Note: the PDK is modified. The flow below ran on ASAP7 with modified .lib files, in which the cells' delays, pin capacitances and power were randomly rescaled. The results are therefore not those of the original ASAP7. The other PDK files (.lef, .gds, wire RC) are unchanged.

<file path="src/rtl/veggie_pkg.sv">
// Shared constants and enums for the frame buffer write path.
// The NIOS handshake codes and the fill-engine FSM states live here.
package veggie_pkg;

    localparam int unsigned H_RES   = 640;
    localparam int unsigned V_RES   = 480;
    localparam int unsigned ADDR_W  = 19;
    localparam int unsigned COLOR_W = 8;

    typedef enum logic [1:0] {
        OP_FILL  = 2'b00,
        OP_CLEAR = 2'b01,
        OP_RSVD2 = 2'b10,
        OP_RSVD3 = 2'b11
    } draw_op_t;

    typedef enum logic [1:0] {
        HS_IDLE = 2'b00,
        HS_BUSY = 2'b01,
        HS_DONE = 2'b10
    } hs_code_t;

    typedef enum logic [1:0] {
        ST_IDLE  = 2'b00,
        ST_SETUP = 2'b01,
        ST_DRAW  = 2'b10,
        ST_DONE  = 2'b11
    } fw_state_t;

endpackage

</file>
<file path="src/rtl/frame_writer_if.sv">
// Command/status words from the NIOS PIOs plus the frame buffer write port.
// Handshake: software raises to_hw_sig=01 with the cmd_* words stable; hardware
// answers 01 (busy) then 10 (done); software drops to 00 and hardware returns to 00.
interface frame_writer_if;
    import veggie_pkg::*;

    logic [1:0]         to_hw_sig;
    logic [31:0]        cmd_pos;
    logic [31:0]        cmd_size;
    logic [31:0]        cmd_color;
    logic [1:0]         to_sw_sig;
    logic [ADDR_W-1:0]  frame_wrAddress;
    logic [COLOR_W-1:0] frame_input;
    logic               frame_we;

    modport master (
        output to_hw_sig, cmd_pos, cmd_size, cmd_color,
        input  to_sw_sig, frame_wrAddress, frame_input, frame_we
    );

    modport slave (
        input  to_hw_sig, cmd_pos, cmd_size, cmd_color,
        output to_sw_sig, frame_wrAddress, frame_input, frame_we
    );

endinterface

</file>
<file path="src/rtl/rect_clip.sv">
// Combinational clip of a fill rectangle against the visible frame; also
// produces the first-pixel address without a multiplier.
module rect_clip
    import veggie_pkg::*;
(
    input  draw_op_t          op,
    input  logic [9:0]        x0,
    input  logic [9:0]        y0,
    input  logic [9:0]        w,
    input  logic [9:0]        h,
    output logic [9:0]        w_eff,
    output logic [9:0]        h_eff,
    output logic              empty,
    output logic [ADDR_W-1:0] base_addr
);

    logic [9:0]  x_s, y_s, w_s, h_s;
    logic [10:0] rem_w, rem_h;
    logic        x_out, y_out;

    always_comb begin
        x_s = x0;
        y_s = y0;
        w_s = w;
        h_s = h;
        if (op == OP_CLEAR) begin
            x_s = '0;
            y_s = '0;
            w_s = 10'(H_RES);
            h_s = 10'(V_RES);
        end

        x_out = ({1'b0, x_s} >= 11'(H_RES));
        y_out = ({1'b0, y_s} >= 11'(V_RES));
        // Remaining span wraps when the origin is off-screen; empty covers that case.
        rem_w = 11'(H_RES) - {1'b0, x_s};
        rem_h = 11'(V_RES) - {1'b0, y_s};
        w_eff = ({1'b0, w_s} < rem_w) ? w_s : rem_w[9:0];
        h_eff = ({1'b0, h_s} < rem_h) ? h_s : rem_h[9:0];

        empty = (op == OP_RSVD2) || (op == OP_RSVD3) || x_out || y_out ||
                (w_eff == 10'd0) || (h_eff == 10'd0);

        // y*640 = y*512 + y*128
        base_addr = (ADDR_W'(y_s) << 9) + (ADDR_W'(y_s) << 7) + ADDR_W'(x_s);
    end

endmodule

</file>
<file path="src/rtl/frame_writer.sv">
// Rectangle-fill / clear engine: one pixel per clock into the frame buffer
// write port, driven by the NIOS four-phase request/status handshake.
module frame_writer
    import veggie_pkg::*;
(
    input  logic              Clk,
    input  logic              Reset_n,
    frame_writer_if.slave     bus,
    output fw_state_t         dbg_state
);

    fw_state_t          state_q, state_d;
    logic [9:0]         col_q, col_d, row_q, row_d, w_q, w_d, h_q, h_d;
    logic [ADDR_W-1:0]  base_q, base_d, addr_q, addr_d;
    logic [COLOR_W-1:0] color_q, color_d;
    logic               we_q, we_d;
    hs_code_t           sw_q, sw_d;

    draw_op_t           clip_op;
    logic [9:0]         clip_w, clip_h;
    logic               clip_empty;
    logic [ADDR_W-1:0]  clip_base;
    logic               unused_bits;

    assign clip_op     = draw_op_t'(bus.cmd_color[9:8]);
    assign unused_bits = ^{bus.cmd_pos[31:26], bus.cmd_pos[15:10],
                           bus.cmd_size[31:26], bus.cmd_size[15:10],
                           bus.cmd_color[31:10]};

    rect_clip u_clip (
        .op        (clip_op),
        .x0        (bus.cmd_pos[9:0]),
        .y0        (bus.cmd_pos[25:16]),
        .w         (bus.cmd_size[9:0]),
        .h         (bus.cmd_size[25:16]),
        .w_eff     (clip_w),
        .h_eff     (clip_h),
        .empty     (clip_empty),
        .base_addr (clip_base)
    );

    always_comb begin
        state_d = state_q;
        col_d   = col_q;
        row_d   = row_q;
        w_d     = w_q;
        h_d     = h_q;
        base_d  = base_q;
        addr_d  = addr_q;
        color_d = color_q;
        we_d    = 1'b0;
        sw_d    = HS_IDLE;

        case (state_q)
            ST_IDLE: begin
                if (bus.to_hw_sig == 2'b01) state_d = ST_SETUP;
            end
            ST_SETUP: begin
                w_d     = clip_w;
                h_d     = clip_h;
                base_d  = clip_base;
                addr_d  = clip_base;
                col_d   = '0;
                row_d   = '0;
                color_d = bus.cmd_color[COLOR_W-1:0];
                if (clip_empty) begin
                    state_d = ST_DONE;
                end else begin
                    state_d = ST_DRAW;
                    we_d    = 1'b1;
                end
            end
            ST_DRAW: begin
                // col_q/row_q index the pixel currently on the write port.
                if (col_q == w_q - 10'd1) begin
                    if (row_q == h_q - 10'd1) begin
                        state_d = ST_DONE;
                    end else begin
                        col_d  = '0;
                        row_d  = row_q + 10'd1;
                        base_d = base_q + ADDR_W'(H_RES);
                        addr_d = base_q + ADDR_W'(H_RES);
                        we_d   = 1'b1;
                    end
                end else begin
                    col_d  = col_q + 10'd1;
                    addr_d = addr_q + ADDR_W'(1);
                    we_d   = 1'b1;
                end
            end
            ST_DONE: begin
                if (bus.to_hw_sig == 2'b00) state_d = ST_IDLE;
            end
            default: state_d = ST_IDLE;
        endcase

        case (state_d)
            ST_IDLE: sw_d = HS_IDLE;
            ST_DONE: sw_d = HS_DONE;
            default: sw_d = HS_BUSY;
        endcase
    end

    always_ff @(posedge Clk) begin
        if (!Reset_n) begin
            state_q <= ST_IDLE;
            col_q   <= '0;
            row_q   <= '0;
            w_q     <= '0;
            h_q     <= '0;
            base_q  <= '0;
            addr_q  <= '0;
            color_q <= '0;
            we_q    <= 1'b0;
            sw_q    <= HS_IDLE;
        end else begin
            state_q <= state_d;
            col_q   <= col_d;
            row_q   <= row_d;
            w_q     <= w_d;
            h_q     <= h_d;
            base_q  <= base_d;
            addr_q  <= addr_d;
            color_q <= color_d;
            we_q    <= we_d;
            sw_q    <= sw_d;
        end
    end

    assign bus.to_sw_sig       = sw_q;
    assign bus.frame_wrAddress = addr_q;
    assign bus.frame_input     = color_q;
    assign bus.frame_we        = we_q;
    assign dbg_state           = state_q;

endmodule

</file>
<file path="src/flat_wrapper.sv">
// flat-port wrapper written by rule: the top's interface ports become plain ports
module frame_writer_flat import veggie_pkg::*;
  (Clk, Reset_n, dbg_state, bus_to_hw_sig, bus_cmd_pos, bus_cmd_size, bus_cmd_color, bus_to_sw_sig, bus_frame_wrAddress, bus_frame_input, bus_frame_we);
  frame_writer_if bus_i ();
  input  logic Clk;
  input  logic Reset_n;
  output fw_state_t dbg_state;
  input wire logic [$bits(bus_i.to_hw_sig)-1:0] bus_to_hw_sig;
  input wire logic [$bits(bus_i.cmd_pos)-1:0] bus_cmd_pos;
  input wire logic [$bits(bus_i.cmd_size)-1:0] bus_cmd_size;
  input wire logic [$bits(bus_i.cmd_color)-1:0] bus_cmd_color;
  output wire logic [$bits(bus_i.to_sw_sig)-1:0] bus_to_sw_sig;
  output wire logic [$bits(bus_i.frame_wrAddress)-1:0] bus_frame_wrAddress;
  output wire logic [$bits(bus_i.frame_input)-1:0] bus_frame_input;
  output wire logic [$bits(bus_i.frame_we)-1:0] bus_frame_we;
  assign bus_i.to_hw_sig = bus_to_hw_sig;
  assign bus_i.cmd_pos = bus_cmd_pos;
  assign bus_i.cmd_size = bus_cmd_size;
  assign bus_i.cmd_color = bus_cmd_color;
  assign bus_to_sw_sig = bus_i.to_sw_sig;
  assign bus_frame_wrAddress = bus_i.frame_wrAddress;
  assign bus_frame_input = bus_i.frame_input;
  assign bus_frame_we = bus_i.frame_we;
  frame_writer u_core (.Clk(Clk), .Reset_n(Reset_n), .bus(bus_i), .dbg_state(dbg_state));
endmodule
</file>
<file path="config.mk">
export PLATFORM = asap7
export DESIGN_NAME = frame_writer_flat
export DESIGN_NICKNAME = d
export VERILOG_FILES = /design/src/rtl/veggie_pkg.sv /design/src/rtl/frame_writer_if.sv /design/src/rtl/rect_clip.sv /design/src/rtl/frame_writer.sv /design/src/flat_wrapper.sv
export SDC_FILE = /design/constraint.sdc
export NUM_CORES = 1
export LEC_CHECK = 0
export ABC_AREA = 1
export BC_NLDM_LIB_FILES = /design/modified/asap7sc7p5t_AO_RVT_FF_nldm_211120.lib /design/modified/asap7sc7p5t_INVBUF_RVT_FF_nldm_220122.lib /design/modified/asap7sc7p5t_OA_RVT_FF_nldm_211120.lib /design/modified/asap7sc7p5t_SIMPLE_RVT_FF_nldm_211120.lib /design/modified/asap7sc7p5t_SEQ_RVT_FF_nldm_220123.lib
export BUFFER_PORTS_ARGS = -buffer_cell BUFx3_ASAP7_75t_R
export CORE_UTILIZATION = 45
export CORNER = BC
export DETAILED_ROUTE_END_ITERATION = 8
export PLACE_DENSITY = 0.76
export SLEW_MARGIN = 20
export SYNTH_ARGS = -nofsm -noshare
export SYNTH_HDL_FRONTEND = slang
export SYNTH_HIERARCHICAL = 1
export SYNTH_MINIMUM_KEEP_SIZE = 0
export SYNTH_SLANG_ARGS = --single-unit
export TNS_END_PERCENT = 20
</file>
<file path="constraint.sdc">
# times in ps, capacitances in fF
create_clock -name Clk -period 650 [get_ports Clk]
set_input_delay 32.5 -clock Clk [delete_from_list [all_inputs] [get_ports Clk]]
set_output_delay 32.5 -clock Clk [all_outputs]
set_load 0.5 [all_outputs]
</file>
<file path="asap7_excerpts/config.mk">
# Some lines of asap7/config.mk
# A value set with ?= is a default, which the design's own settings replace.
export DONT_USE_CELLS          = *x1p*_ASAP7* *xp*_ASAP7*
export DONT_USE_CELLS          += SDF* ICG*
export IO_PLACER_H             ?= M4
export IO_PLACER_V             ?= M5
export MIN_ROUTING_LAYER       ?= M2
export MIN_CLK_ROUTING_LAYER   ?= M4
export MAX_ROUTING_LAYER       ?= M7
</file>
<file path="asap7_excerpts/tech.lef">
# Some lines of asap7/lef/asap7_tech_1x_201209.lef
LAYER M1
  TYPE ROUTING ;
  DIRECTION VERTICAL ;
  PITCH 0.036 ;
  WIDTH 0.018 ;
END M1
LAYER M2
  TYPE ROUTING ;
  DIRECTION HORIZONTAL ;
  WIDTH 0.018 ;
  PITCH 0.045 0.036 ;
END M2
LAYER M3
  TYPE ROUTING ;
  DIRECTION VERTICAL ;
  PITCH 0.036 ;
  WIDTH 0.018 ;
END M3
LAYER M4
  TYPE ROUTING ;
  DIRECTION HORIZONTAL ;
  PITCH 0.048 ;
  WIDTH 0.024 ;
END M4
LAYER M5
  TYPE ROUTING ;
  DIRECTION VERTICAL ;
  PITCH 0.048 ;
  WIDTH 0.024 ;
END M5
LAYER M6
  TYPE ROUTING ;
  DIRECTION HORIZONTAL ;
  PITCH 0.064 ;
  WIDTH 0.032 ;
END M6
LAYER M7
  TYPE ROUTING ;
  DIRECTION VERTICAL ;
  PITCH 0.064 ;
  WIDTH 0.032 ;
  TYPE ROUTING ;
  DIRECTION VERTICAL ;
END M7
# Some lines of asap7/lef/asap7sc7p5t_28_R_1x_220121a.lef
SITE asap7sc7p5t
  CLASS CORE ;
  SIZE 0.054 BY 0.270 ;
END asap7sc7p5t
</file>
<file path="asap7_excerpts/setRC.tcl">
# Some lines of asap7/setRC.tcl
# kohm/um and fF/um, for estimates until the routed wires are extracted.
set_layer_rc -layer M2 -resistance 4.62311E-02 -capacitance 1.84542E-01
set_layer_rc -layer M3 -resistance 3.63251E-02 -capacitance 1.53955E-01
set_layer_rc -layer M4 -resistance 2.03083E-02 -capacitance 1.89434E-01
set_layer_rc -layer M5 -resistance 1.93005E-02 -capacitance 1.71593E-01
set_layer_rc -layer M6 -resistance 1.18619E-02 -capacitance 1.76146E-01
set_layer_rc -layer M7 -resistance 1.25311E-02 -capacitance 1.47030E-01
set_wire_rc -signal -resistance 3.23151E-02 -capacitance 1.73323E-01
set_wire_rc -clock -resistance 5.13971E-02 -capacitance 1.44549E-01
</file>
<file path="asap7_excerpts/modified/cells.lib">
/* modified .lib: these are not the original PDK's values */
/* Excerpt of the modified library that the flow read. Cells: for some kinds of gate, the type with
   the most total area after synthesis of the first run. Some cells of the worst setup path after
   layout of the first run are included. Delay tables are given for some arcs of that path, cut to
   the rows and columns near its slews and loads. Where several tables fit an arc's edges, the
   slowest sets its delay; tables that set no delay on this path are left out. The other tables are
   samples, cut to their first index points. Units and nominal conditions, the same in each file,
   are given once. Other cells, attributes and tables are omitted. */
/* /design/modified/asap7sc7p5t_AO_RVT_FF_nldm_211120.lib (modified) */
library (asap7sc7p5t_AO_RVT_FF_nldm_211120) {
  delay_model : table_lookup;
  capacitive_load_unit (1,ff);
  leakage_power_unit : "1pW";
  time_unit : "1ps";
  voltage_unit : "1V";
  nom_voltage : 0.77;
  lu_table_template (delay_template_7x7_x1) {
    variable_1 : input_net_transition;
    variable_2 : total_output_net_capacitance;
  }
  power_lut_template (power_template_7x7_x1) {
    variable_1 : input_transition_time;
    variable_2 : total_output_net_capacitance;
  }
  cell (AOI21x1_ASAP7_75t_R) {
    area : 0.11664;
    leakage_power () {
      value : 54.131;
    }
    pin (Y) {
      direction : output;
      function : "(!A1 * !B) + (!A2 * !B)";
      max_capacitance : 23.04;
      timing () {
        related_pin : "A1";
        timing_sense : negative_unate;
        timing_type : combinational;
        cell_rise (delay_template_7x7_x1) {
          index_1 ("5, 10, 20");
          index_2 ("0.36, 0.72, 1.44");
          values ( \
            "3.93897, 4.62288, 5.92598", \
            "4.55951, 5.31981, 6.64547", \
            "5.40851, 6.28396, 7.84694" \
          );
        }
      }
      internal_power () {
        related_pin : "B";
        when : "(!A1 * !A2)";
        rise_power (power_template_7x7_x1) {
          index_1 ("5, 10, 20");
          index_2 ("0.36, 0.72, 1.44");
          values ( \
            "0.522928, 0.530627, 0.538629", \
            "0.514128, 0.518399, 0.525934", \
            "0.520962, 0.52249, 0.525232" \
          );
        }
      }
    }
    pin (A1) {
      direction : input;
      capacitance : 0.979434;
      rise_capacitance : 0.966391;
      fall_capacitance : 0.979434;
    }
    pin (A2) {
      direction : input;
      capacitance : 0.860918;
      rise_capacitance : 0.860184;
      fall_capacitance : 0.860918;
    }
    pin (B) {
      direction : input;
      capacitance : 0.98088;
      rise_capacitance : 0.98088;
      fall_capacitance : 0.978913;
    }
  }
}
/* /design/modified/asap7sc7p5t_INVBUF_RVT_FF_nldm_220122.lib (modified) */
library (asap7sc7p5t_INVBUF_RVT_FF_nldm_211120) {
  lu_table_template (delay_template_7x7_x1) {
    variable_1 : input_net_transition;
    variable_2 : total_output_net_capacitance;
  }
  cell (BUFx2_ASAP7_75t_R) {
    area : 0.0729;
    leakage_power () {
      value : 35.6612;
    }
    pin (Y) {
      direction : output;
      function : "A";
      max_capacitance : 92.16;
      timing () {
        related_pin : "A";
        timing_sense : positive_unate;
        timing_type : combinational;
        cell_rise (delay_template_7x7_x1) {
          index_1 ("5, 10");
          index_2 ("1.44, 2.88");
          values ( \
            "13.8596, 16.3575", \
            "15.525, 18.0165" \
          );
        }
      }
    }
    pin (A) {
      direction : input;
      capacitance : 0.41547;
      rise_capacitance : 0.41547;
      fall_capacitance : 0.415228;
    }
  }
  cell (INVx1_ASAP7_75t_R) {
    area : 0.04374;
    leakage_power () {
      value : 20.8744;
    }
    pin (Y) {
      direction : output;
      function : "!A";
      max_capacitance : 46.08;
      timing () {
        related_pin : "A";
        timing_sense : negative_unate;
        timing_type : combinational;
        cell_rise (delay_template_7x7_x1) {
          index_1 ("10, 20, 40, 80, 160, 320");
          index_2 ("0.72, 1.44, 2.88, 5.76, 11.52, 23.04, 46.08");
          values ( \
            "4.43076, 5.87751, 8.43409, 13.5258, 23.6306, 43.8054, 84.2304", \
            "5.81985, 7.74158, 10.7698, 15.8642, 25.9368, 46.0646, 86.4682", \
            "7.76034, 10.3088, 14.3653, 20.5078, 30.7401, 50.9483, 91.1267", \
            "10.4305, 13.9294, 19.3369, 27.6062, 39.9946, 60.2742, 100.424", \
            "14.3198, 18.9646, 26.1693, 37.4527, 53.9999, 78.8027, 119.862", \
            "20.1694, 26.2931, 35.978, 50.8691, 73.493, 106.535, 156.741" \
          );
        }
      }
    }
    pin (A) {
      direction : input;
      capacitance : 0.560647;
      rise_capacitance : 0.560616;
      fall_capacitance : 0.560647;
    }
  }
}
/* /design/modified/asap7sc7p5t_OA_RVT_FF_nldm_211120.lib (modified) */
library (asap7sc7p5t_OA_RVT_FF_nldm_211120) {
  lu_table_template (delay_template_7x7_x1) {
    variable_1 : input_net_transition;
    variable_2 : total_output_net_capacitance;
  }
  cell (OA211x2_ASAP7_75t_R) {
    area : 0.11664;
    pin (Y) {
      direction : output;
      function : "(A1 * B * C) + (A2 * B * C)";
      max_capacitance : 92.16;
      timing () {
        related_pin : "B";
        timing_sense : positive_unate;
        timing_type : combinational;
        when : "(A1 * !A2 * C)";
        cell_rise (delay_template_7x7_x1) {
          index_1 ("5, 10, 20");
          index_2 ("1.44, 2.88");
          values ( \
            "21.784, 24.9163", \
            "22.8951, 26.0265", \
            "25.2224, 28.3543" \
          );
        }
      }
    }
    pin (A1) {
      direction : input;
      capacitance : 0.524931;
      rise_capacitance : 0.52054;
      fall_capacitance : 0.524931;
    }
    pin (A2) {
      direction : input;
      capacitance : 0.553306;
      rise_capacitance : 0.552965;
      fall_capacitance : 0.553306;
    }
    pin (B) {
      direction : input;
      capacitance : 0.423906;
      rise_capacitance : 0.423906;
      fall_capacitance : 0.417382;
    }
    pin (C) {
      direction : input;
      capacitance : 0.433843;
      rise_capacitance : 0.433843;
      fall_capacitance : 0.425968;
    }
  }
  cell (OA21x2_ASAP7_75t_R) {
    area : 0.10206;
    leakage_power () {
      value : 89.9787;
    }
    pin (Y) {
      direction : output;
      function : "(A1 * B) + (A2 * B)";
      max_capacitance : 92.16;
    }
    pin (A1) {
      direction : input;
      capacitance : 0.599806;
      rise_capacitance : 0.591816;
      fall_capacitance : 0.599806;
    }
    pin (A2) {
      direction : input;
      capacitance : 0.629035;
      rise_capacitance : 0.629035;
      fall_capacitance : 0.628968;
    }
    pin (B) {
      direction : input;
      capacitance : 0.617231;
      rise_capacitance : 0.617231;
      fall_capacitance : 0.610374;
    }
  }
}
/* /design/modified/asap7sc7p5t_SIMPLE_RVT_FF_nldm_211120.lib (modified) */
library (asap7sc7p5t_SIMPLE_RVT_FF_nldm_250407) {
  lu_table_template (delay_template_7x7) {
    variable_1 : input_net_transition;
    variable_2 : total_output_net_capacitance;
  }
  power_lut_template (power_template_7x7) {
    variable_1 : input_transition_time;
    variable_2 : total_output_net_capacitance;
  }
  cell (AND2x2_ASAP7_75t_R) {
    area : 0.08748;
    cell_leakage_power : 38.3836;
    leakage_power () {
      value : 38.3836;
    }
    pin (Y) {
      direction : output;
      function : "(A * B)";
      max_capacitance : 92.16;
      timing () {
        related_pin : "A";
        timing_sense : positive_unate;
        timing_type : combinational;
        cell_rise (delay_template_7x7) {
          index_1 ("5, 10, 20");
          index_2 ("1.44, 2.88");
          values ( \
            "9.96866, 11.6756", \
            "10.634, 12.3393", \
            "11.8215, 13.5359" \
          );
        }
      }
    }
    pin (A) {
      direction : input;
      capacitance : 0.390214;
      rise_capacitance : 0.390214;
      fall_capacitance : 0.382423;
    }
    pin (B) {
      direction : input;
      capacitance : 0.398138;
      rise_capacitance : 0.397536;
      fall_capacitance : 0.398138;
    }
  }
  cell (FAx1_ASAP7_75t_R) {
    area : 0.20412;
    cell_leakage_power : 107.618;
    leakage_power () {
      value : 107.618;
    }
    pin (CON) {
      direction : output;
      function : "(!A * !B) + (!A * !CI) + (!B * !CI)";
      max_capacitance : 46.08;
      timing () {
        related_pin : "A";
        timing_sense : negative_unate;
        timing_type : combinational;
        cell_rise (delay_template_7x7) {
          index_1 ("5, 10");
          index_2 ("0.72, 1.44, 2.88");
          values ( \
            "10.3941, 13.1912, 18.724", \
            "11.3963, 14.2028, 19.752" \
          );
        }
      }
    }
    pin (SN) {
      direction : output;
      function : "(A * B * !CI) + (A * !B * CI) + (!A * B * CI) + (!A * !B * !CI)";
      max_capacitance : 46.08;
    }
    pin (A) {
      direction : input;
      capacitance : 1.75722;
      rise_capacitance : 1.75722;
      fall_capacitance : 1.7556;
    }
    pin (B) {
      direction : input;
      capacitance : 1.9281;
      rise_capacitance : 1.92529;
      fall_capacitance : 1.9281;
    }
    pin (CI) {
      direction : input;
      capacitance : 1.42011;
      rise_capacitance : 1.41817;
      fall_capacitance : 1.42011;
    }
  }
  cell (NAND2x1_ASAP7_75t_R) {
    area : 0.08748;
    cell_leakage_power : 45.2741;
    leakage_power () {
      value : 45.2741;
    }
    pin (Y) {
      direction : output;
      function : "(!A) + (!B)";
      max_capacitance : 46.08;
      timing () {
        related_pin : "A";
        timing_sense : negative_unate;
        timing_type : combinational;
        cell_rise (delay_template_7x7) {
          index_1 ("5, 10, 20");
          index_2 ("0.72, 1.44, 2.88");
          values ( \
            "6.5917, 8.29362, 11.6019", \
            "7.98488, 9.69697, 13.0278", \
            "10.4502, 12.4873, 15.9494" \
          );
        }
      }
    }
    pin (A) {
      direction : input;
      capacitance : 0.927923;
      rise_capacitance : 0.927923;
      fall_capacitance : 0.898967;
    }
    pin (B) {
      direction : input;
      capacitance : 0.929273;
      rise_capacitance : 0.927888;
      fall_capacitance : 0.929273;
    }
  }
  cell (NOR2x1_ASAP7_75t_R) {
    area : 0.08748;
    cell_leakage_power : 28.8999;
    leakage_power () {
      value : 28.8999;
    }
    pin (Y) {
      direction : output;
      function : "(!A * !B)";
      max_capacitance : 46.08;
      timing () {
        related_pin : "B";
        timing_sense : negative_unate;
        timing_type : combinational;
        cell_fall (delay_template_7x7) {
          index_1 ("5, 10, 20, 40, 80, 160");
          index_2 ("1.44, 2.88, 5.76, 11.52, 23.04, 46.08");
          values ( \
            "4.85631, 7.07904, 11.404, 19.9595, 37.0192, 71.1091", \
            "5.80628, 8.05069, 12.4031, 20.9805, 38.0542, 72.1562", \
            "7.31296, 9.99059, 14.4072, 23.0155, 40.1254, 74.2355", \
            "9.29082, 12.8047, 18.2746, 27.1234, 44.2452, 78.3699", \
            "11.9302, 16.5495, 23.7962, 34.8531, 52.5443, 86.7002", \
            "15.4554, 21.4906, 30.9951, 45.6464, 67.9309, 103.341" \
          );
        }
      }
      internal_power () {
        related_pin : "B";
        rise_power (power_template_7x7) {
          index_1 ("5, 10, 20");
          index_2 ("0.72, 1.44, 2.88");
          values ( \
            "0.984893, 1.00765, 1.02596", \
            "0.959587, 0.978463, 1.00334", \
            "0.955115, 0.964693, 0.980557" \
          );
        }
      }
    }
    pin (A) {
      direction : input;
      capacitance : 0.860658;
      rise_capacitance : 0.831673;
      fall_capacitance : 0.860658;
    }
    pin (B) {
      direction : input;
      capacitance : 0.87231;
      rise_capacitance : 0.87231;
      fall_capacitance : 0.870762;
    }
  }
  cell (OR4x1_ASAP7_75t_R) {
    area : 0.10206;
    cell_leakage_power : 31.4134;
    leakage_power () {
      value : 31.4134;
    }
    pin (Y) {
      direction : output;
      function : "(A) + (B) + (C) + (D)";
      max_capacitance : 46.08;
      timing () {
        related_pin : "A";
        timing_sense : positive_unate;
        timing_type : combinational;
        cell_rise (delay_template_7x7) {
          index_1 ("5, 10");
          index_2 ("0.72, 1.44");
          values ( \
            "6.04146, 7.28886", \
            "6.90468, 8.15358" \
          );
        }
      }
    }
    pin (A) {
      direction : input;
      capacitance : 0.637222;
      rise_capacitance : 0.637222;
      fall_capacitance : 0.635719;
    }
    pin (B) {
      direction : input;
      capacitance : 0.595236;
      rise_capacitance : 0.58408;
      fall_capacitance : 0.595236;
    }
    pin (C) {
      direction : input;
      capacitance : 0.593964;
      rise_capacitance : 0.581676;
      fall_capacitance : 0.593964;
    }
    pin (D) {
      direction : input;
      capacitance : 0.61153;
      rise_capacitance : 0.59817;
      fall_capacitance : 0.61153;
    }
  }
  cell (XOR2x2_ASAP7_75t_R) {
    area : 0.16038;
    cell_leakage_power : 119.867;
    leakage_power () {
      value : 119.867;
    }
    pin (Y) {
      direction : output;
      function : "(A * !B) + (!A * B)";
      max_capacitance : 92.16;
      timing () {
        related_pin : "A";
        timing_sense : non_unate;
        timing_type : combinational;
        cell_rise (delay_template_7x7) {
          index_1 ("5, 10, 20");
          index_2 ("1.44, 2.88");
          values ( \
            "15.2561, 16.9635", \
            "16.2252, 17.9353", \
            "17.9106, 19.6221" \
          );
        }
      }
    }
    pin (A) {
      direction : input;
      capacitance : 0.816577;
      rise_capacitance : 0.75335;
      fall_capacitance : 0.816577;
    }
    pin (B) {
      direction : input;
      capacitance : 0.887027;
      rise_capacitance : 0.887027;
      fall_capacitance : 0.881664;
    }
  }
}
/* /design/modified/asap7sc7p5t_SEQ_RVT_FF_nldm_220123.lib (modified) */
library (asap7sc7p5t_SEQ_RVT_FF_nldm_220123) {
  lu_table_template (delay_template_7x7) {
    variable_1 : input_net_transition;
    variable_2 : total_output_net_capacitance;
  }
  power_lut_template (passive_power_template_7x1) {
    variable_1 : input_transition_time;
  }
  cell (DFFHQNx1_ASAP7_75t_R) {
    area : 0.2916;
    leakage_power () {
      value : 85.8979;
    }
    pin (QN) {
      direction : output;
      function : "IQN";
      max_capacitance : 46.08;
      timing () {
        related_pin : "CLK";
        timing_sense : non_unate;
        timing_type : rising_edge;
        cell_fall (delay_template_7x7) {
          index_1 ("10, 20, 40");
          index_2 ("1.44, 2.88");
          values ( \
            "31.3464, 36.1998", \
            "33.6278, 38.4761", \
            "36.9216, 41.7688" \
          );
        }
      }
    }
    pin (CLK) {
      direction : input;
      capacitance : 0.469809;
      rise_capacitance : 0.465704;
      fall_capacitance : 0.469809;
      internal_power () {
        when : "(!D * !QN)";
        fall_power (passive_power_template_7x1) {
          index_1 ("5, 10, 20");
          values ( \
            "0.861327, 0.854374, 0.848186" \
          );
        }
      }
    }
    pin (D) {
      direction : input;
      capacitance : 0.559215;
      rise_capacitance : 0.559215;
      fall_capacitance : 0.55733;
    }
    ff (IQN,IQNN) {
      clocked_on : "CLK";
      next_state : "!D";
    }
  }
}
</file>
The following results are with the modified .lib, not the original.
======== After elaboration in Yosys (flattened, before gate mapping) ========
Cells that the tools add are included.
W data, S select, Z words.
word-level totals
  bits in registers ....................... 91
  latch bits .............................. 0
  RAM bits ................................ 0
  memory bits (read-only) ................. 0
  bits of input ports ..................... 100
  output and inout port bits .............. 32
  word-level logic and storage cells ...... 78
  memories kept ........................... 0
operators by class
  $add $sub $neg .......................... 10
  multipliers ............................. 0
  div/mod/pow operators ................... 0
  order comparisons ....................... 4
  equality and inequality tests ........... 13
  shifts and indexed selects .............. 0
  multiplexer cells ....................... 28
  bitwise gates (word level) .............. 0
  reduce and logical (&&, ||, !) cells .... 13
operators by type and width
  kind                      number
  $mux W10                  10
  $pmux W19 S2              2
  $mux W19                  3
  $pmux W10 S2              2
  $lt A10 B11 Y1            2
  $add A10 B1 Y10 const B   2
  $eq A10 B10 Y1            2
  $logic_not A10 Y1         2
  $sub A10 B1 Y10 const B   2
  $add A19 B1 Y19 const B   1
  $add A19 B10 Y19          1
  $add A19 B10 Y19 const B  1
  $add A19 B17 Y19          1
  $sub A10 B10 Y11 const A  1
  $sub A9 B10 Y11 const A   1
  $eq A2 B2 Y1 const B      5
  $ge A10 B10 Y1 const B    1
  $ge A10 B9 Y1 const B     1
  $mux W2                   4
  $pmux W2 S4               1
  $eq A2 B1 Y1 const B      3
  $logic_not A2 Y1          3
  $logic_or A1 B1 Y1        5
  $mux W1                   4
  other kinds (8)           8

======== Logic depth before layout (Yosys ltp) ========
Gate-level depths: netlist of the first run.
  word-level depth ........................ 12
  depth in mapped cells ................... 27
  gate-level depth less buffers ........... 25

======== By module ========
The synthesis of the first run kept the hierarchy.
modules (own cells, without submodules)
  module        times used  cells an instance  area each (sq um)  sequential area each (sq um)
  frame_writer  1           879                100.660            26.536
  rect_clip     1           431                40.401             0.000

======== Least setup slack after synthesis of the first run ========
No wires, ideal clock.
  path type ............................... input-to-reg
  from .................................... input port bus_cmd_color[8]
  to ...................................... register u_core.base_q[18]
  library setup time ...................... 12.9 ps
  arrival ................................. 258.6 ps
  data required time ...................... 637.1 ps
  path slack .............................. 378.5 ps
  cell stages on the path ................. 27
  buffers on the path ..................... 3
  cells stage by stage .................... BUFx6f -> INVx2 -> NOR2x2 -> BUFx12f -> BUFx12f -> NOR2x1 -> XOR2x2 -> AND2x2 -> FAx1 -> INVx1 -> FAx1 -> INVx1 -> FAx1 -> NOR2x1 -> INVx1 -> AO21x1 -> INVx1 -> AND3x1 -> NOR2x1 -> INVx1 -> AO21x1 -> XOR2x2 -> AND2x2 -> NOR2x1 -> INVx1 -> NAND2x1 -> AOI21x1
on the way
  word-level cells in the longest chain between the ends .. 5
  elaborated cells between the ends (all ways) .. 6
  those cells by class .................... 2 x add/sub; 1 x eq/ne; 3 x mux
RTL lines
  element                   RTL line             source
  from (decl)               flat_wrapper.sv:11   input wire logic [$bits(bus_i.cmd_color)-1:0] bus_cmd_color;
  $eq A2 B1 Y1 (*)          rect_clip.sv:26      if (op == OP_CLEAR) begin
  $mux W10                  rect_clip.sv:26
  $add A19 B17 Y19          rect_clip.sv:45      base_addr = (ADDR_W'(y_s) << 9) + (ADDR_W'(y_s) << 7) + ADDR_W'(x_s);
  $add A19 B10 Y19 (*)      rect_clip.sv:45
  net u_core.clip_base[18]  frame_writer.sv:22   logic [ADDR_W-1:0] clip_base;
  $pmux W19 S2 (*)          frame_writer.sv:54   case (state_q)
  to (signal assigned)      frame_writer.sv:122  base_q <= base_d;
  to (decl)                 frame_writer.sv:14   logic [ADDR_W-1:0] base_q, base_d, addr_q, addr_d;
The timed path passes the listed nets; every way through them passes the cells marked *.
A chain may end at the register's enable or synchronous reset.

======== Final worst setup path of the first run ========
  from .................................... register u_core.state_q[1], in the netlist u_core/dbg_state[1]
  to ...................................... register u_core.base_q[6]
on the way
  word-level cells in the longest chain between the ends .. 3
  elaborated cells between the ends (all ways) .. 7
  those cells by class .................... 4 x eq/ne; 1 x mux; 2 x reduce/logical
RTL lines
  element                                              RTL line             source
  from (decl)                                          frame_writer.sv:12   fw_state_t state_q, state_d;
  from (signal assigned)                               frame_writer.sv:117  state_q <= state_d;
  $eq A2 B2 Y1 / $eq A2 B1 Y1 (equally long branches)  frame_writer.sv:54
  $ne A2 B1 Y1 (no line) (tied with other cells)       -
  $reduce_and A3 Y1 (no line)                          -
Parallel ways exist; a longest one is shown, timed or not.

======== The excerpt's cells in the synthesized netlist of the first run ========
cells by type
  library cell                   number  area of all instances (sq um)
  DFFHQNx1                       91      26.536
  NOR2x1                         271     23.707
  AOI21x1                        173     20.179
  INVx1                          310     13.559
  XOR2x2                         53      8.500
  OA21x2                         71      7.246
  NAND2x1                        63      5.511
  AND2x2                         30      2.624
  BUFx2                          27      1.968
  OA211x2                        7       0.816
  FAx1                           3       0.612
  OR4x1                          3       0.306
  types not in the excerpt (24)  208     29.495
  all cells                      1,310   141.062

======== Slew, load and delay along the final worst setup path of the first run ========
With extracted wires. A load is pins plus wire; the timer also models wire resistance, so a delay can differ from the table's value at that load.
start of the path
  path type ............................... reg-to-reg
  launch clock arrival .................... 51.8 ps
arcs
  library cell  arc        edge in and out  input wire delay (ps)  input slew (ps)  fanout  load (fF)  arc delay (ps)
  DFFHQNx1      CLK to QN  rise to fall     0.0                    23.9             3       2.28       37.0
  INVx1         A to Y     fall to rise     0.2                    18.6             3       2.14       8.9
  NOR2x1        B to Y     rise to fall     0.1                    11.7             48      41.51      60.2
  INVx1         A to Y     fall to rise     7.0                    149.2            36      31.35      86.2
  NOR2x1        B to Y     rise to fall     5.0                    147.9            1       2.13       17.5
  INVx1         A to Y     fall to rise     0.5                    23.4             2       1.64       8.6
  OA211x2       B to Y     rise to rise     0.1                    10.7             1       0.67       21.4
at the end point
  arrival ................................. 304.5 ps
  data required time ...................... 694.1 ps
  path slack .............................. 389.6 ps

The following results are with the modified .lib, not the original.
==> results of run 1 <==
-- worst max-delay path, delay by kind of cell, from the launching register on --
| kind | cells | cell delay (ps) |
|---|---|---|
| buf+inv | 3 | 104 |
| simple gates | 2 | 78 |
| flops | 1 | 37 |
| compound gates | 1 | 21 |
-- routing by layer --
layer / up-vias / GRT usage, %
M1: 4062 / -
M2: 4855 / 18.3
M3: 298 / 14.9
M4: 43 / 1.58
M5: 0 / 1.41
M6: 0 / 0
M7: - / 0
-- metrics by stage --
step                      hold WS [ps]  util (%)
after floorplan                   31.9         -
after global placement            32.7      47.4
after detailed placement          32.9      47.4
after CTS                         2.53      48.5
after global routing              2.79      48.7
final                             4.78      48.7
-- kinds of logic (layout without fill, tap and decap cells) --
| kind of cell | Yosys count | count (layout) |
|---|---|---|
| compound gates | 275 | 275 |
| xor+xnor | 81 | 81 |
| flops | 91 | 91 |
| simple gates | 490 | 490 |
| buf+inv | 369 | 435 |
| fa+ha+maj | 4 | 4 |
-- flip-flops by register name (all words and copies together) (netlist names) --
signal and flops:
u_core/bus.frame_wrAddress 19, u_core/col_q 10, u_core/base_q 19, u_core/bus.frame_input 8, u_core/bus.to_sw_sig 2, u_core/bus.frame_we 1, u_core/row_q 10, u_core/w_q 10
u_core/dbg_state 2, u_core/h_q 10
-- area by class of cell --
class	count	area (sq um)	area share, %
sequential	91	26.5	17.6
timing repair buffer	98	8.89	5.89
clock buffer	9	0.919	0.609
tap	130	3.79	2.51
multi-input combinational	850	94.9	62.9
clock inverter	7	1.66	1.10
inverter	321	14.2	9.41
-- how the worst max path moves through the flow --
stage,startpoint,slack (ps),end,cells after the start
after CTS,u_core/dbg_state[0],362,u_core/row_q[9],7
after global routing,u_core/dbg_state[1],372,u_core/base_q[3],6
final,u_core/dbg_state[1],390,u_core/base_q[6],6
after floorplan,bus_cmd_color[8],379,u_core/base_q[18],27
after detailed placement,bus_cmd_color[8],340,u_core/base_q[18],25
after global placement,bus_cmd_color[8],344,u_core/base_q[18],25
-- power groups by stage --
stage / clock network [mW] / registers [mW] / logic [mW]
2_1_floorplan: 0 / 0.332 / 0.518
3_3_place_gp: 0 / 0.338 / 0.559
3_5_place_dp: 0 / 0.339 / 0.563
4_1_cts: 0.137 / 0.328 / 0.566
5_1_grt: 0.142 / 0.330 / 0.593
6_report: 0.135 / 0.328 / 0.564
-- layout by cell type (no fill, tap or decap), types with 18 or more instances in the layout --
master    instances
OA21x2           71
BUFx3            86
NOR2x2           24
XOR2x2           53
AND2x2           30
DFFHQNx1         91
XNOR2x2          18
INVx1           310
NAND2x1          63
AND3x1           21
AOI21x1         173
NOR2x1          271
NOR3x1           62
-- timing repair --
action	4_1_cts	5_1_grt
setup endpoints to repair	0	0
hold endpoints to repair	9	0
hold buffers	10	0
==> results.sh, run 1 <==
export IMPL_synth_ff_type="DFFHQNx1"
export IMPL_max_stage_delay_ps=86
export IMPL_worstSetupPathType="register to register"
export IMPL_holdCritPathClass="input port to register"
export IMPL_switching_share_pct=35.8
export IMPL_cts_buffers=9
export IMPL_cts_root_buf="BUFx4"
export IMPL_tightest_slew_ps=168
export IMPL_dr_wl_m3_um=1090
export IMPL_post_route_min_period_ps=260
export IMPL_grt_total_usage_pct=7.47
export IMPL_fin_area_sq_um=151
export IMPL_clk_pin_slew_worst_paths_ps=24
export IMPL_synth_seq_cells=91
export IMPL_yosys_area_share_adder_pct=0.527
export IMPL_hold_depth=5
export IMPL_final_setup_worst_slack_ps=390
export IMPL_setup_viol=0
export IMPL_power_mw=1.03
export IMPL_num_antenna_cells=0
export IMPL_grt_setup_unrepaired="no"
export IMPL_vias_per_cell=6.15
export IMPL_hold_violations=0
export IMPL_yosysSeqAreaShare_pct=18.8
export IMPL_synth_comb_area_leader="simple AND/OR/NAND/NOR gates"
export IMPL_die_y_um=19.7
export IMPL_p_comb_share_pct=55.0
export IMPL_die_x_um=19.7
export IMPL_hold_start="bus_to_hw_sig[1]"
export IMPL_dpl_hpwl_um=1880
export IMPL_maxCapViolCount=0
export IMPL_synth_cells=1310
export IMPL_cp_cell_sequence="INVx1 -> NOR2x1 -> INVx1 -> NOR2x1 -> INVx1 -> OA211x2"
export IMPL_cts_setup_buffers=0
export IMPL_dpl_cell_area_sq_um=147
export IMPL_required_ps=694
export IMPL_drv_slew=0
export IMPL_cts_tree="built"
export IMPL_placed_cells=1478
export IMPL_regToRegSetupSlack_ps=390
export IMPL_yosys_area_share_simple_pct=35.3
export IMPL_synth_cell_type_count=36
export IMPL_synth_top_cells_by_count="310 x INVx1, 271 x NOR2x1, 173 x AOI21x1"
export IMPL_syn_num_nets=1413
export IMPL_reg2reg_to="u_core/base_q[6]"
export IMPL_synth_top_area_share_pct=18.8
export IMPL_min_to="u_core/bus.to_sw_sig[0]"
export IMPL_synth_xor_area_share_pct=9.31
export IMPL_drive_above_1_share_pct=24.6
export IMPL_num_vias=9258
export IMPL_fillers=1587
export IMPL_synth_avg_cell_area_sq_um=0.108
export IMPL_clockPowerShare_pct=13.1
export IMPL_synth_compound_area_share_pct=22.1
export IMPL_post_place_ws_ps=340
export IMPL_syn_area_sq_um=141
export IMPL_r2r_cells=6
export IMPL_ctsLongestPathBuffers=2
export IMPL_wl_m2_um=1020
export IMPL_fmax_mhz=3840
export IMPL_areaGrowthSynthToFinish_pct=7.01
export IMPL_cts_max_level=3
export IMPL_yosysWarnings=34
export IMPL_grt_overflow_total=0
export IMPL_pwr_share_seq_pct=31.9
export IMPL_nets=1474
export IMPL_ios=132
export IMPL_fin_cells=1506
export IMPL_startpoint_type="register"
export IMPL_core_area_sq_um=310
export IMPL_start_util_pct=45.5
export IMPL_top_layer="M5"
export IMPL_ctsResizeCount=0
export IMPL_timing_rr_start="u_core/dbg_state[1]"
export IMPL_crit_fanout=48
export IMPL_async_flop_share_pct=0
export IMPL_grt_pass1_vias=8865
export IMPL_grt_start_max_net_pins=54
export IMPL_routed_wl_um=2320
export IMPL_internal_power_uw=659
export IMPL_dr_pass1_iters=4
export IMPL_place_gp_congestion=0.530
export IMPL_cts_sinks=91
export IMPL_power_density_nw_per_um2=6800
export IMPL_grt_pass1_wl_um=3930
export IMPL_slew_headroom_pct=47.6
export IMPL_min_period_over_period_pct=40.1
export IMPL_yosys_area_top_type="DFFHQNx1"
export IMPL_arrival_ps=304
export IMPL_wl_per_cell_um=1.54
export IMPL_vdd_drop_max_mv=1.67
export IMPL_io_buffers=85
export IMPL_clk_latency_ps=53
export IMPL_status="complete, no violations"
export IMPL_wl_m4_um=164
export IMPL_critPathMostFrequentCell="INVx1"
export IMPL_yosysMostFrequentCell="INVx1"
export IMPL_finalSetupTns_ps=0
export IMPL_dieArea_sq_um=388
export IMPL_slowest_stage="INVx1"
export IMPL_p_leak_nw=57.2
export IMPL_critPathCaptureType="register"
export IMPL_finClkSkew_ps=4.26
export IMPL_drt_iter0_markers=86
export IMPL_power_switching_uw=368
export IMPL_ant_nets=0
export IMPL_drc=0
export IMPL_synth_top_cells_by_area="DFFHQNx1 19%, NOR2x1 17%, AOI21x1 14%, INVx1 9.6%, NOR3x1 7.0%"
export IMPL_rows=65
No activity file was read; power rests on OpenSTA's default activity.
==> inputs of run 2 (changes only) <==
ABC_AREA = 0   (was 1)
PLACE_DENSITY = 0.77   (was 0.76)
clock period = 270 ps   (was 650 ps; I/O delays follow)
The following results are with the modified .lib, not the original.
==> run 2 against run 1 <==
  * Worst setup slack worse by 360 ps
  * Count of clock-buffer cells in the layout is 1 higher
  * Synthesized area is 13% lower
  * Sequential cell count is the same
  * First-iteration DRC count rose to 2.9 times the previous value
  * Routed wire length rose by 12%
  * Fmax up 9.2%
  * Critical path type unchanged
==> results.sh, run 2 <==
export IMPL_die_x_um=18.5
export IMPL_drive_above_1_share_pct=45.5
export IMPL_cts_tree="built"
export IMPL_areaGrowthSynthToFinish_pct=11.3
export IMPL_vias_per_cell=7.65
export IMPL_hold_violations=0
export IMPL_synth_ff_type="DFFHQNx1"
export IMPL_syn_area_sq_um=123
export IMPL_min_period_over_period_pct=88.3
export IMPL_p_leak_nw=54.8
export IMPL_fillers=1375
export IMPL_cts_max_level=3
export IMPL_final_common_cell="BUFx3"
export IMPL_tightest_slew_ps=142
export IMPL_dieArea_sq_um=343
export IMPL_synth_avg_cell_area_sq_um=0.117
export IMPL_ctsResizeCount=0
export IMPL_slew_headroom_pct=55.5
export IMPL_post_place_ws_ps=-10.5
export IMPL_post_route_min_period_ps=239
export IMPL_cts_setup_buffers=0
export IMPL_start_util_pct=46.1
export IMPL_final_setup_worst_slack_ps=31.5
export IMPL_timing_hold_ws_ps=2.93
export IMPL_clk_latency_ps=53
export IMPL_synth_top_area_share_pct=21.6
export IMPL_syn_num_nets=1155
export IMPL_yosysMostFrequentCell="INVx1"
export IMPL_multi_input_area_sq_um=84.1
export IMPL_cts_hold_fix_buffers=19
export IMPL_grt_pass1_wl_um=4150
export IMPL_grt_overflow_total=0
export IMPL_cts_buffers=9
export IMPL_placed_cells=1240
export IMPL_die_y_um=18.5
export IMPL_fmax_mhz=4190
export IMPL_crit_fanout=20
export IMPL_num_antenna_cells=0
export IMPL_arrival_ps=283
export IMPL_synth_cell_type_count=44
export IMPL_async_flop_share_pct=0
export IMPL_seq_area_sq_um=26.5
export IMPL_setup_viol=0
export IMPL_grt_total_usage_pct=8.94
export IMPL_nets=1253
export IMPL_rows=60
export IMPL_ant_nets=0
export IMPL_grt_start_max_net_pins=84
export IMPL_regToRegSetupSlack_ps=31
export IMPL_drv_slew=0
export IMPL_synth_cells=1052
export IMPL_yosysWarnings=34
export IMPL_place_gp_congestion=0.568
export IMPL_yosys_area_top_type="DFFHQNx1"
export IMPL_startpoint_type="register"
export IMPL_ctsLongestPathBuffers=2
export IMPL_finClkSkew_ps=4.59
export IMPL_synth_seq_cells=91
export IMPL_power_density_nw_per_um2=13300
export IMPL_grt_pass1_vias=8616
export IMPL_synth_top_cells_by_count="105 x INVx1, 91 x DFFHQNx1, 76 x OA211x2"
export IMPL_mostFrequentLayoutCells="150 x BUFx3, 104 x INVx1, 91 x DFFHQNx1, 76 x OA211x2, 75 x AO21x1"
export IMPL_drt_iter0_markers=248
export IMPL_holdCritPathClass="input port to register"
export IMPL_vdd_drop_max_mv=8.91
export IMPL_worstSetupPathType="register to register"
export IMPL_yosysSeqAreaShare_pct=21.6
export IMPL_dpl_hpwl_um=2000
export IMPL_dr_pass1_iters=5
export IMPL_status="complete, no violations"
export IMPL_required_ps=314
export IMPL_fin_cells=1275
export IMPL_synth_top_cells_by_area="DFFHQNx1 22%, OA211x2 7.2%, XNOR2x2 7.2%, AO21x1 5.3%, AND2x2 5.2%"
export IMPL_num_vias=9750
export IMPL_grt_setup_unrepaired="no"
export IMPL_drc=0
export IMPL_ios=132
export IMPL_routed_wl_um=2590
export IMPL_core_area_sq_um=267
export IMPL_critPathCaptureType="register"
export IMPL_wl_per_cell_um=2.03
export IMPL_cts_root_buf="BUFx4"
export IMPL_maxCapViolCount=0
export IMPL_cts_sinks=91
export IMPL_clk_pin_slew_worst_paths_ps=25
export IMPL_io_buffers=85
## run 2: cells by family after synthesis
group                    after synthesis  share of synthesized area [%]
adder cells (fa/ha/maj)                9                           1.14
AND/OR/NAND/NOR                      360                           27.6
buffers and inverters                199                           10.2
flip-flops                            91                           21.6
AO/OA/AOI/OAI                        315                           29.3
XOR/XNOR                              78                           10.2
## run 2: critical path, stage by stage (launching register included)
cell and delay [ps]:
DFFHQNx1 47, AND5x2 22, AND3x1 16, AND4x1 17
OR2x2 18, OA211x2 32, AO21x1 13, BUFx6f 20
OA21x2 21, OA21x2 16
## run 2: area by class of cell
type                    count  area share (%)
flip-flops and latches     91            19.4
multi-input cells         762            61.4
inverters                 105            3.41
repair buffers            181            11.9
clock buffers              10           0.990
well taps                 120            2.56
clock inverters             6           0.415
## run 2: path summary, 6_finish.rpt
path                            startpoint                             to  cells after the start
min reg2reg  u_core/bus.frame_wrAddress[7]  u_core/bus.frame_wrAddress[7]                      1
max                          u_core/w_q[0]              u_core/base_q[18]                      9
min                        bus_cmd_size[2]                  u_core/w_q[2]                      4
max reg2reg                  u_core/w_q[0]              u_core/base_q[18]                      9
## run 2: per-stage QoR
| stage | cell area, sq um | setup TNS [ps] | total power [mW] | utilization (%) |
|---|---|---|---|---|
| finish | 137 | 0 | 1.82 | 51.3 |
| global route | 137 | 0 | 1.86 | 51.3 |
| CTS | 137 | 0 | 1.81 | 51.3 |
| detailed placement | 134 | -23.7 | 1.48 | 50.1 |
| global placement | 134 | -10.7 | 1.48 | 50.1 |
| floorplan | 124 | -358 | 1.37 | - |
## run 2: routing by layer
| metal | vias to the layer above | track usage [%] | wire length, um |
|---|---|---|---|
| M7 | - | 0 | 0 |
| M6 | 0 | 0 | 0 |
| M5 | 0 | 1.74 | 48 |
| M4 | 45 | 1.73 | 271 |
| M3 | 550 | 16.9 | 1180 |
| M2 | 5268 | 23.2 | 1090 |
| M1 | 3887 | - | - |
## run 2: power breakdown
part | switching, mW | internal, mW
Clock | 0.181 | 0.164
Combinational | 0.290 | 0.483
Sequential | 0.0351 | 0.663
Total | 0.506 | 1.31
==> inputs of run 3 (changes only) <==
PLACE_DENSITY = 0.67   (was 0.77)
The following results are with the modified .lib, not the original.
==> run 3 against run 2 <==
  * Sequential power about the same
  * Fmax is 1.5% lower
  * Worst hold slack lost 0.48 ps
  * Clock power decreased by 2%
  * Sequential cell count unchanged
  * Combinational power decreased by 0.8%
==> results.sh, run 3 (synthesis results as in run 2) <==
export IMPL_slowest_stage="DFFHQNx1"
export IMPL_die_x_um=18.5
export IMPL_grt_pass1_wl_um=4230
export IMPL_ctsResizeCount=0
export IMPL_grt_pass1_vias=8595
export IMPL_cts_max_level=3
export IMPL_crit_fanout=19
export IMPL_cp_num_buf_inv=1
export IMPL_grt_overflow_total=0
export IMPL_cts_tree="built"
export IMPL_worst_path_stages=9
export IMPL_final_setup_worst_slack_ps=27.8
export IMPL_ant_nets=0
export IMPL_tightest_slew_ps=145
export IMPL_rows=60
export IMPL_min_period_over_period_pct=89.7
export IMPL_areaGrowthSynthToFinish_pct=11.1
export IMPL_fmax_mhz=4130
export IMPL_post_route_min_period_ps=242
export IMPL_pwr_share_seq_pct=38.8
export IMPL_cp_cell_sequence="AND5x2 -> AND5x2 -> AOI211x1 -> OR2x2 -> OA211x2 -> AOI21x1 -> BUFx6f -> OAI21x1 -> OA211x2"
export IMPL_place_gp_congestion=0.555
export IMPL_p_leak_nw=54.6
export IMPL_maxCapViolCount=0
export IMPL_dpl_hpwl_um=2030
export IMPL_drc=0
export IMPL_setup_viol=0
export IMPL_internal_power_mw=1.31
export IMPL_fillers=1443
export IMPL_power_switching_uw=492
export IMPL_drt_iter0_markers=260
export IMPL_fin_cells=1269
export IMPL_dr_pass1_iters=4
export IMPL_max_stage_delay_ps=45
export IMPL_final_util_pct=51.2
export IMPL_slew_headroom_pct=54.8
export IMPL_start_util_pct=46.1
export IMPL_vdd_drop_max_mv=5.47
export IMPL_nets=1248
export IMPL_clockPowerShare_pct=18.7
export IMPL_io_buffers=85
export IMPL_r2r_cells=9
export IMPL_clk_latency_ps=51
export IMPL_status="complete, no violations"
export IMPL_ios=132
export IMPL_placed_cells=1237
export IMPL_num_vias=9598
export IMPL_core_area_sq_um=267
export IMPL_grt_start_max_net_pins=84
export IMPL_required_ps=319
export IMPL_cts_root_buf="BUFx4"
export IMPL_switching_share_pct=27.3
export IMPL_p_comb_share_pct=42.5
export IMPL_final_common_cell="BUFx3"
export IMPL_routed_wl_um=2650
export IMPL_grt_total_usage_pct=9.17
export IMPL_dieArea_sq_um=343
export IMPL_cts_sinks=91
export IMPL_die_y_um=18.5
export IMPL_grt_setup_unrepaired="no"
export IMPL_dr_wl_m3_um=1210
export IMPL_power_density_nw_per_um2=13200
export IMPL_clk_pin_slew_worst_paths_ps=22
export IMPL_drive_above_1_share_pct=45.2
export IMPL_arrival_ps=291
export IMPL_mostFrequentLayoutCells="149 x BUFx3, 104 x INVx1, 91 x DFFHQNx1, 76 x OA211x2, 75 x AO21x1"
export IMPL_vias_per_cell=7.56
export IMPL_wl_m4_um=223
export IMPL_critPathCaptureType="register"
export IMPL_finClkSkew_ps=3.65
export IMPL_power_mw=1.80
export IMPL_worstSetupPathType="register to register"
export IMPL_wl_m2_um=1160
export IMPL_ctsLongestPathBuffers=2
export IMPL_hold_depth=5
export IMPL_holdCritPathClass="input port to register"
export IMPL_drv_slew=0
export IMPL_post_place_ws_ps=-7.53
export IMPL_cp_top_family="compound AO/OA/AOI/OAI gates"
export IMPL_num_antenna_cells=0
export IMPL_hold_violations=0
export IMPL_startpoint_type="register"
export IMPL_cts_buffers=9
export IMPL_wl_per_cell_um=2.09
-- run 3: cell types whose count changed in the layout (fill, tap and decap cells not counted), sizes merged --
cell,change
CKINVDC,+1
INV,-4
BUF,-3
-- run 3: worst reg2reg max path: stages (launching register included) --
cell	delay (ps)
DFFHQNx1	45
AND5x2	25
AND5x2	21
AOI211x1	6
OR2x2	19
OA211x2	41
AOI21x1	22
BUFx6f	24
OAI21x1	8
OA211x2	29
-- run 3: per-stage QoR --
stage	hold WS, ps	instance area [sq um]	setup TNS (ps)
2_1_floorplan	26.1	124	-358
3_3_place_gp	32.3	133	-9.08
3_5_place_dp	32.8	133	-12.3
4_1_cts	0.430	137	0
5_1_grt	0.0288	137	0
6_report	2.45	137	0
-- run 3: what timing repair did --
action                    4_1_cts  5_1_grt
hold buffers                   17        0
setup buffers                   0        0
hold endpoints to repair       14        0
-- run 3: final cells by class --
class	instances	area, sq um	share of cell area [%]
Clock buffer	12	1.53	1.12
Inverter	105	4.67	3.42
Sequential cell	91	26.5	19.4
Timing Repair Buffer	176	15.8	11.6
Multi-Input combinational cell	762	84.1	61.5
Tap cell	120	3.50	2.56
Clock inverter	3	0.481	0.352
-- run 3: path summary, 6_finish.rpt --
path,slack [ps],end,startpoint
worst max-delay path,28,u_core/row_q[3],u_core/w_q[2]
worst min-delay path,2,u_core/dbg_state[0],bus_to_hw_sig[1]
worst max register to register,28,u_core/row_q[3],u_core/w_q[2]
worst min register to register,33,u_core/bus.frame_wrAddress[7],u_core/bus.frame_wrAddress[7]
-- run 3: power groups by stage --
| stage | logic (mW) | clock network, mW | registers [mW] |
|---|---|---|---|
| floorplan | 0.658 | 0 | 0.711 |
| global placement | 0.756 | 0 | 0.723 |
| detailed placement | 0.760 | 0 | 0.724 |
| CTS | 0.768 | 0.339 | 0.699 |
| global route | 0.799 | 0.353 | 0.702 |
| finish | 0.767 | 0.337 | 0.699 |
-- run 3: routing by layer --
| metal | GRT usage (%) | vias to the layer above | share of wire (%) |
|---|---|---|---|
| M1 | - | 3876 | - |
| M2 | 24.0 | 5232 | 44 |
| M3 | 17.2 | 449 | 46 |
| M4 | 1.60 | 41 | 8.4 |
| M5 | 1.88 | 0 | 1.8 |
| M6 | 0 | 0 | 0 |
| M7 | 0 | - | 0 |
